--- config.mk ---
export PLATFORM = ihp-sg13g2
export DESIGN_NAME = buffer_arbiter
export DESIGN_NICKNAME = d
export VERILOG_FILES = /design/src/rtl/buffer_arb_pkg.sv /design/src/rtl/buffer.sv /design/src/rtl/buffer_arbiter_rr_picker.sv /design/src/rtl/buffer_arbiter.sv
export SDC_FILE = /design/constraint.sdc
export NUM_CORES = 1
export LEC_CHECK = 0
export ABC_AREA = 1
export BUFFER_PORTS_ARGS = -buffer_cell sg13g2_buf_2
export CAP_MARGIN = 15
export CORE_AREA = 18 18 81 84
export DETAILED_ROUTE_END_ITERATION = 8
export DIE_AREA = 0 0 99 102
export PLACE_DENSITY = 0.71
export SYNTH_ARGS = -nofsm -noshare
export SYNTH_HDL_FRONTEND = slang
export SYNTH_SLANG_ARGS = --single-unit
--- constraint.sdc ---
create_clock -name clk -period 1.31 [get_ports clk]
set_clock_uncertainty 0.1 [all_clocks]
set_input_delay 0.0655 -clock clk [delete_from_list [all_inputs] [get_ports clk]]
set_output_delay 0.0655 -clock clk [all_outputs]
set_load 0.05 [all_outputs]
--- src/rtl/buffer_arb_pkg.sv ---
// buffer_arb_pkg: shared state type and round-robin helpers for buffer_arbiter.
package buffer_arb_pkg;
    typedef enum logic {EMPTY, FULL} arb_state_t;
    localparam int MAXREQ = 32;
    localparam int MAXSW = 5;
    function automatic logic [MAXREQ-1:0] onehot(input int unsigned idx);
        return MAXREQ'(1) << idx;
    endfunction
    // First set bit at or after rrPtr, wrapping at nreq; rrPtr is always below nreq.
    function automatic logic [MAXSW-1:0] rr_pick(input logic [MAXREQ-1:0] effReq, input int unsigned rrPtr,
                                                  input int unsigned nreq);
        logic [MAXSW-1:0] win;
        logic found;
        int unsigned idx;
        win = '0;
        found = 1'b0;
        for (int unsigned k = 0; k < MAXREQ; k++) begin
            if (k < nreq) begin
                idx = rrPtr + k;
                if (idx >= nreq) idx = idx - nreq;
                if (!found && effReq[idx[MAXSW-1:0]]) begin
                    win = idx[MAXSW-1:0];
                    found = 1'b1;
                end
            end
        end
        return win;
    endfunction
endpackage

--- src/rtl/buffer.sv ---
// buffer: enable-loaded data register with synchronous clear.
module buffer #(
    parameter int Buffer_size = 4
) (
    input  logic                   clk,
    input  logic                   rst,
    input  logic                   en,
    input  logic [Buffer_size-1:0] d,
    output logic [Buffer_size-1:0] q
);
    always_ff @(posedge clk)
        if (rst) q <= '0;
        else if (en) q <= d;
endmodule

--- src/rtl/buffer_arbiter_rr_picker.sv ---
// rr_picker: combinational round-robin selector over the effective request vector.
module rr_picker import buffer_arb_pkg::*; #(
    parameter int NREQ = 4,
    localparam int SW = $clog2(NREQ)
) (
    input  logic [NREQ-1:0] effReq,
    input  logic [SW-1:0]   rrPtr,
    output logic [SW-1:0]   winner,
    output logic            anyReq
);
    assign winner = SW'(rr_pick(MAXREQ'(effReq), 32'(rrPtr), NREQ));
    assign anyReq = |effReq;
endmodule

--- src/rtl/buffer_arbiter.sv ---
// buffer_arbiter: round-robin sharing of one buffer register among NREQ producers with a valid/ready output.
module buffer_arbiter import buffer_arb_pkg::*; #(
    parameter int BW = 4,
    parameter int NREQ = 4,
    localparam int SW = $clog2(NREQ)
) (
    input  logic             clk,
    input  logic             rst,
    input  logic [NREQ-1:0]  req,
    input  logic [NREQ*BW-1:0] data_in,
    output logic [NREQ-1:0]  grant,
    output logic [BW-1:0]    out_data,
    output logic [SW-1:0]    out_src,
    output logic             out_valid,
    input  logic             out_ready
);
    arb_state_t state;
    logic [SW-1:0] rrPtr, winner;
    logic [NREQ-1:0] effReq;
    logic anyReq, loadEn;
    // Last cycle's winner may still hold req high; mask it so it is not picked twice.
    assign effReq = req & ~grant;
    assign loadEn = anyReq && (state == EMPTY || out_ready);
    assign out_valid = (state == FULL);
    rr_picker #(.NREQ(NREQ)) picker (
        .effReq(effReq),
        .rrPtr (rrPtr),
        .winner(winner),
        .anyReq(anyReq)
    );
    buffer #(.Buffer_size(BW)) dataReg (
        .clk(clk),
        .rst(rst),
        .en (loadEn),
        .d  (data_in[int'(winner)*BW +: BW]),
        .q  (out_data)
    );
    always_ff @(posedge clk) begin
        if (rst) begin
            state   <= EMPTY;
            grant   <= '0;
            out_src <= '0;
            rrPtr   <= '0;
        end else begin
            grant <= loadEn ? NREQ'(onehot(32'(winner))) : '0;
            if (loadEn) begin
                out_src <= winner;
                rrPtr   <= (winner == SW'(NREQ-1)) ? '0 : winner + 1'b1;
                state   <= FULL;
            end else if (out_ready) begin
                state <= EMPTY;
            end
        end
    end
endmodule

==> reports/qor.yml, run 1 <==
status: "finished with violations"
failed_checks: "setup timing"
fin_nets: 243
clockBufferDepth: 2
syn-cell-area_um2: 1670
netSwitchingFraction_pct: 41.6
tritoncts: "done"
worstPathRequired_ps: 1270
p_int_mw: 1.37
power_frac_seq_pct: 33.0
rsz0062_at_grt: "true"
rr_startpoint: "rrPtr[0]"
synthTopCellsByArea: "dfrbpq_1, nand2_1, nand3_1"
vias: 1070
io_pins: 34
syn2layout_area_growth_pct: 43.0
drc_errors: 0
yosysTopAreaCell: "dfrbpq_1"
period_share_pct: 109
drtIter0Drc: 73
crit_end: "rrPtr[1]"
coreArea_um2: 4010
path_depth: 12
row_count: 17
min_period_ps: 1430
maxCapViolations: 0
clk_pin_slew_ps: 80
drive_gt1_share_pct: 29.2
max_freq_mhz: 700
critPathSlowestCell: "dfrbpq_2"
dpl_cell_area_um2: 2200
path_delay_family: "simple AND/OR/NAND/NOR gates"
reg2reg_slack_ps: -120
cts_max_level: 1
antennaDiodeCount: 0
end_kind: "register"
cts.sinks: 13
cts_buffers: 3
nFillCells: 250
crit_top_cell: "nand2_2"
ir_worst_vdd_mv: 18.7
nWellTaps: 0
r2r-end: "rrPtr[1]"
final_antenna_net_count: 0
worst_slack_ps: -118
finalMaxSlewViolations: 0
grt.overflow.total: 0
seq_area_frac_synth_pct: 38.1
die_w_um: 99
synthXorXnorAreaFrac_pct: 0.868
path_buf_inv: 3
setup_tns_ps: -670
hp-class: "in -> reg"
synth_common_cells: "nand2_1, inv_1, nand3_1"
die_area_um2: 10100
dpl_worst_slack_ps: -97.5
via_per_inst: 4.89
synth_comb_area_leader: "simple AND/OR/NAND/NOR gates"
design_area_um2: 2390
slowest_delay_ps: 250
ff2ff_path_depth: 12
crit_start: "rrPtr[0]"
clockPowerShare_pct: 5.5
die_y_um: 102
wl_per_cell_um: 17.2
hpwl_um: 3050
grt_use_total_pct: 5.25
tightest_slew_ps: 212
portBuffers: 33
powerDensity_nw_per_um2: 983
drtPass1Iterations: 4
slew_headroom_pct: 91.5
synthCells: 144
critPathArrivalTime_ps: 1380
ys_warn_count: 1
cts_root_buf: "buf_2"
grt_pass1_wl_um: 5970
initial_core_util_pct: 41.7
p_switching_mw: 0.978
synth_seq_cells: 13
synth_compound_area_share_pct: 7.81
synthSimpleGateAreaFrac_pct: 42.5
antenna_found_initial: 0
grt_pass1_vias: 1047
synth_top_cell_area_share_pct: 38.1
setup_violations: 11
routed_wirelength_um: 3770
avgSynthCellArea_um2: 11.6
combPwrFrac_pct: 61.5
synth.most_common_cell: "nand2_1"
crit_type: "reg -> reg"
synth_mux_area_share_pct: 0
hold_viol: 0
p_leak_nw: 110
startpoint_type: "register"
clock_latency_ps: 180
crit_chain: "xnor2_1 -> buf_2 -> nand2_2 -> nand3_1 -> nand2_1 -> nand2_2 -> nand2_2 -> buf_4 -> inv_4 -> nand2_2 -> nor2_2 -> nand2b_1"
drv_fanout: 0
synth_cell_types: 19
gp_congestion: 0.544
synth_ff_type: "dfrbpq_1"
grt_start_max_net_pins: 9
worst-path-max-fanout: 5
worst register-to-register path: cells and delay by family (launching register included):
family / cells / stage delay (ps)
xor+xnor: 1 / 190
flops: 1 / 250
simple gates: 8 / 510
buf+inv: 3 / 260
cell type report:
cell class              count  area, um^2  share of cell area (%)
tie cells                  13        94.3                    3.95
clock buffers               3        27.2                    1.14
clock inverters             1        5.44                   0.228
multi-input cells         104         896                    37.5
repair buffers             61         581                    24.3
flip-flops and latches     13         646                    27.0
inverters                  24         142                    5.92
state kept, by name, indices dropped and copies added (netlist names):
name / count
dataReg.q: 4
grant: 4
out_src: 2
out_valid: 1
rrPtr: 2
worst min-delay path by stage:
stage                            from           end  slack (ps)  depth (start not counted)
after floorplan                   rst     out_valid          20                          1
after global placement            rst     out_valid          90                          2
after detailed placement          rst     out_valid         110                          2
after CTS                   out_ready     out_valid           5                          3
after global routing      data_in[15]  dataReg.q[3]          60                          5
final                     data_in[13]  dataReg.q[1]          60                          5
cell families (layout without fill, tap and decap cells):
kind of cell    count (synthesis)  after routing
simple gates                   89             89
buf+inv                        26             89
compound gates                 14             14
flops                          13             13
other cells                     1             13
xor+xnor                        1              1
layout by cell type (no fill, tap or decap):
cell type,n
dfrbpq_1,8
inv_4,2
nor2b_1,1
nand2_2,8
a21o_1,1
nand3_1,14
dfrbpq_2,5
nand2b_2,1
nor2b_2,1
o21ai_1,10
tiehi,13
nand2_1,47
buf_2,38
buf_8,3
inv_1,23
a21oi_1,2
buf_1,20
nor3_2,1
nor2_2,3
nor4_1,1
a21oi_2,1
nor2_1,8
buf_4,1
nor3_1,1
dlygate4sd3_1,2
nand2b_1,3
xnor2_1,1
stage by stage:
stage	power (mW)	util, %	hold slack [ps]	instances
floorplan	1.63	-	18.2	156
global placement	1.99	54.9	93.5	206
detailed placement	2.03	54.9	106	206
CTS	2.23	57.4	5.04	214
global route	2.54	59.6	55.9	219
finish	2.35	59.6	56.1	219
layer usage:
layer | wire length, um | GRT usage, %
Metal2 | 2190 | 14.7
Metal3 | 1380 | 6.61
Metal4 | 198 | 0.564
Metal5 | 0 | 0
power by group through the flow:
stage | clock network (mW) | logic [mW] | registers [mW]
after floorplan | 0 | 0.696 | 0.938
after global placement | 0 | 1.21 | 0.779
after detailed placement | 0 | 1.24 | 0.781
after CTS | 0.136 | 1.32 | 0.773
after global routing | 0.154 | 1.60 | 0.784
final | 0.130 | 1.45 | 0.775
repair_timing:
action | CTS | global route
endpoints found under the setup margin | 9 | 12
pin swaps | 9 | 9
hold endpoints to repair | 1 | 1
hold buffers | 1 | 1
setup buffers | 3 | 7
resized for setup | 6 | 9
(Power assumes the default switching activity.)
==> run 2: changes to the inputs <==
CELL_PAD_IN_SITES_DETAIL_PLACEMENT = 0   (was default)
CELL_PAD_IN_SITES_GLOBAL_PLACEMENT = 1   (was default)
CORE_AREA = default   (was 18 18 81 84)
CORE_UTILIZATION = 33   (was default)
DIE_AREA = default   (was 0 0 99 102)
GPL_TIMING_DRIVEN = 0   (was default)
PLACE_DENSITY = 0.78   (was 0.71)
==> reports/qor.yml, run 2 (synthesis gave the netlist of run 1 again) <==
crit_start: "rrPtr[0]"
nFillCells: 320
rsz0062_at_grt: "true"
max_freq_mhz: 718
io_pins: 34
setup_violations: 10
portBuffers: 33
final_antenna_net_count: 0
clockBufferDepth: 2
cts_max_level: 1
failed_checks: "setup timing"
cts_buffers: 3
tritoncts: "done"
grt_pass1_vias: 1017
design_area_um2: 2320
antenna_found_initial: 0
drtIter0Drc: 36
grt_start_max_net_pins: 9
reg_top3: "dataReg.q (4), grant (4)"
crit_type: "reg -> reg"
drtPass1Iterations: 4
crit_chain: "buf_8 -> xnor2_1 -> nand3_1 -> o21ai_1 -> nand2_1 -> nand2_2 -> nand2_2 -> buf_2 -> inv_2 -> nand2_2 -> nor2_2 -> nand2b_1"
cts_root_buf: "buf_4"
hold_viol: 0
grt.overflow.total: 0
drive_gt1_share_pct: 30.0
syn2layout_area_growth_pct: 38.8
drc_errors: 0
drv_fanout: 0
clk_pin_slew_ps: 50
initial_core_util_pct: 34.8
clock_latency_ps: 170
grt_pass1_wl_um: 5670
status: "finished with violations"
die_y_um: 106
critPathSlowestCell: "dfrbpq_2"
antennaDiodeCount: 0
grt_use_total_pct: 4.47
coreArea_um2: 4800
wl_per_cell_um: 16.8
slew_headroom_pct: 90.9
min_period_ps: 1390
period_share_pct: 106
critPathArrivalTime_ps: 1350
rr_startpoint: "rrPtr[0]"
p_leak_nw: 162
crit_top_cell: "nand2_2"
mostFrequentLayoutCell: "nand2_1"
row_count: 18
ir_worst_vdd_mv: 15.9
layout_common_cells: "nand2_1, buf_2, inv_1"
whs_ps: 3.89
tightest_slew_ps: 228
vias: 948
hp-start: "out_ready"
maxCapViolations: 0
end_kind: "register"
die_w_um: 106
worstPathRequired_ps: 1270
slowest_delay_ps: 200
gp_congestion: 0.496
path_delay_family: "simple AND/OR/NAND/NOR gates"
worst_slack_ps: -83.2
via_per_inst: 4.58
die_area_um2: 11300
cts.sinks: 13
hpwl_um: 2910
hp-class: "in -> reg"
worst-path-max-fanout: 8
nWellTaps: 0
path_buf_inv: 3
startpoint_type: "register"
finalMaxSlewViolations: 0
fin_nets: 231
powerDensity_nw_per_um2: 1030
dpl_cell_area_um2: 2080
routed_wirelength_um: 3470
## run 2: cell types whose count changed in the layout (fill, tap and decap cells not counted), sizes merged
cell,delta
buf,-11
dlygate4sd3,-1
## run 2: repair_timing
action                     CTS  global route
setup endpoints to repair   12            12
gates resized for setup     18             2
setup buffers               10             2
hold buffers                 1             0
hold endpoints to repair     1             0
pin swaps                   14             4
## run 2: final cells by class
cell class,instances,area (um^2),share of cell area [%]
clock inverters,1,5.44,0.234
tie cells,13,94.3,4.06
repair buffers,48,474,20.4
multi-input cells,104,898,38.7
inverters,24,138,5.94
clock buffers,3,43.5,1.88
flip-flops and latches,13,646,27.8
plain buffers,1,23.6,1.02
## run 2: through the flow
step | TNS [ps] | worst slack, ps | cells | power [mW] | util [%]
2_1_floorplan | 0 | 18.8 | 156 | 1.63 | -
6_report | -411 | -83.2 | 207 | 2.39 | 48.4
3_5_place_dp | -3380 | -468 | 191 | 1.91 | 43.3
5_1_grt | -2180 | -243 | 207 | 2.57 | 48.4
3_3_place_gp | -716 | -145 | 189 | 1.89 | 43.0
4_1_cts | -424 | -83.3 | 205 | 2.37 | 47.8
## run 2: worst paths after layout
path                       end  cells past startpoint  slack, ps
setup / recovery      rrPtr[1]                     12        -80
hold / removal       out_valid                      3          4
setup reg to reg      rrPtr[1]                     12        -80
hold reg to reg   dataReg.q[1]                      2        210
## run 2: report_power, final
part           switching (mW)  internal, mW  total [mW]
Combinational           0.815         0.629        1.44
Sequential             0.0488         0.729       0.778
Clock                  0.0810        0.0867       0.168
Total                   0.945          1.44        2.39
## run 2: per-layer routing
| metal | up-vias | global-route usage, % | routed length (um) |
|---|---|---|---|
| Metal5 | - | 0 | 0 |
| Metal4 | 0 | 0 | 22 |
| Metal3 | 8 | 6.46 | 1340 |
| Metal2 | 376 | 12.1 | 2110 |
| Metal1 | 564 | - | - |
## run 2: tightest hold or removal path, cell delays in order
cell	delay, ps
buf_2	50
nand2b_1	70
a21oi_1	60
==> run 3: changes to the inputs <==
==> constraint.sdc (replaced) <==
create_clock -name clk -period 1.31 [get_ports clk]
set_clock_uncertainty 0.1 [all_clocks]
set_input_delay 0.1965 -clock clk [delete_from_list [all_inputs] [get_ports clk]]
set_output_delay 0.1965 -clock clk [all_outputs]
set_load 0.05 [all_outputs]
==> reports/qor.yml, run 3 (synthesis gave the netlist of run 1 again) <==
gp_congestion: 0.496
drtIter0Drc: 40
max_freq_mhz: 718
clock_latency_ps: 170
initial_core_util_pct: 34.8
via_per_inst: 4.57
setup_violations: 10
p_switching_mw: 0.946
syn2layout_area_growth_pct: 37.9
clk_pin_slew_ps: 50
grt_pass1_wl_um: 5620
worstPathRequired_ps: 1270
hp-class: "in -> reg"
p_leak_nw: 162
min_to: "out_valid"
slew_headroom_pct: 90.9
portBuffers: 33
setup_tns_ps: -421
die_y_um: 106
end_kind: "register"
min_period_ps: 1390
combPwrFrac_pct: 60.4
tritoncts: "done"
cts.sinks: 13
finalMaxSlewViolations: 0
worst_slack_ps: -82.9
clockBufferDepth: 2
hp-start: "rst"
io_pins: 34
critPathArrivalTime_ps: 1350
cts_buffers: 3
drc_errors: 0
routed_wirelength_um: 3450
worst-path-max-fanout: 8
cts_max_level: 1
r2r-end: "rrPtr[1]"
ir_worst_vdd_mv: 15.9
dpl_worst_slack_ps: -468
row_count: 18
hpwl_um: 2910
p_int_mw: 1.44
finish.utilization_pct: 48.0
period_share_pct: 106
grt_use_metal2_pct: 12.0
die_area_um2: 11300
reg_top3: "dataReg.q (4), grant (4)"
failed_checks: "setup timing"
grt_pass1_vias: 1003
reg2reg_slack_ps: -80
die_w_um: 106
mostFrequentLayoutCell: "nand2_1"
tightest_slew_ps: 229
min_path_cells: 2
drv_fanout: 0
rr_startpoint: "rrPtr[0]"
nWellTaps: 0
vias: 941
status: "finished with violations"
grt_start_max_net_pins: 9
coreArea_um2: 4800
cts_root_buf: "buf_4"
hold_viol: 0
grt_busiest_layer: "Metal2"
wl_per_cell_um: 16.7
crit_type: "reg -> reg"
grt.overflow.total: 0
rsz0062_at_grt: "true"
metal4_usage_pct: 0
startpoint_type: "register"
grt_use_total_pct: 4.43
netSwitchingFraction_pct: 39.6
fin_nets: 230
ff2ff_path_depth: 12
antenna_found_initial: 0
antennaDiodeCount: 0
finalPower_mw: 2.39
powerDensity_nw_per_um2: 1040
final_antenna_net_count: 0
grtUsagemetal3_pct: 6.40
clockPowerShare_pct: 7.0
drtPass1Iterations: 4
maxCapViolations: 0
drive_gt1_share_pct: 30.1
power_frac_seq_pct: 32.6
layout_common_cells: "nand2_1, buf_2, inv_1"
run 3: changes by cell type in the layout (fill, tap and decap cells not counted), sizes merged:
cell and change:
dlygate4sd3 -1
run 3: how the worst max path moves through the flow:
stage	cells after the start	to	startpoint	slack [ps]
4_1_cts	13	dataReg.q[3]	rrPtr[0]	-80
2_1_floorplan	15	dataReg.q[1]	grant[0]	20
6_report	12	rrPtr[1]	rrPtr[0]	-80
3_3_place_gp	15	dataReg.q[1]	req[3]	-170
5_1_grt	12	rrPtr[1]	rrPtr[0]	-240
3_5_place_dp	13	dataReg.q[0]	rrPtr[0]	-470
run 3: metrics by stage:
stage	area, um^2	hold WS [ps]	std cells
6_report	2310	56.2	206
5_1_grt	2310	55.5	206
4_1_cts	2280	56.2	204
3_5_place_dp	2080	204	191
3_3_place_gp	2070	186	189
2_1_floorplan	1770	149	156
run 3: layout make-up:
| cell class | count | area, um^2 |
|---|---|---|
| Buffer | 1 | 23.6 |
| Multi-Input combinational cell | 104 | 898 |
| Inverter | 24 | 138 |
| Clock inverter | 1 | 5.44 |
| Sequential cell | 13 | 646 |
| Timing Repair Buffer | 47 | 457 |
| Tie cell | 13 | 94.3 |
| Clock buffer | 3 | 43.5 |
| Fill cell | 322 | 2490 |
run 3: timing repair:
action,4_1_cts,5_1_grt
setup buffers,10,2
hold endpoints to repair,0,0
hold buffers,0,0
pin swaps,14,4
endpoints found under the setup margin,12,12
cloned,0,0
gates resized for setup,18,2
run 3: worst max-delay path, stage by stage (launching register included):
cell	delay (ps)
dfrbpq_2	200
buf_8	80
xnor2_1	130
nand3_1	110
o21ai_1	70
nand2_1	90
nand2_2	50
nand2_2	70
buf_2	110
inv_2	60
nand2_2	70
nor2_2	60
nand2b_1	70
run 3: routing by layer:
layer	vias up	wire, um
Metal4	0	19
Metal5	-	0
Metal1	562	-
Metal2	373	2100
Metal3	6	1320
run 3: power by group through the flow:
stage	Combinational, mW	Clock (mW)	Sequential [mW]
global route	1.59	0.187	0.791
detailed placement	1.13	0	0.783
finish	1.44	0.168	0.778
global placement	1.11	0	0.779
floorplan	0.696	0	0.938
CTS	1.42	0.171	0.779
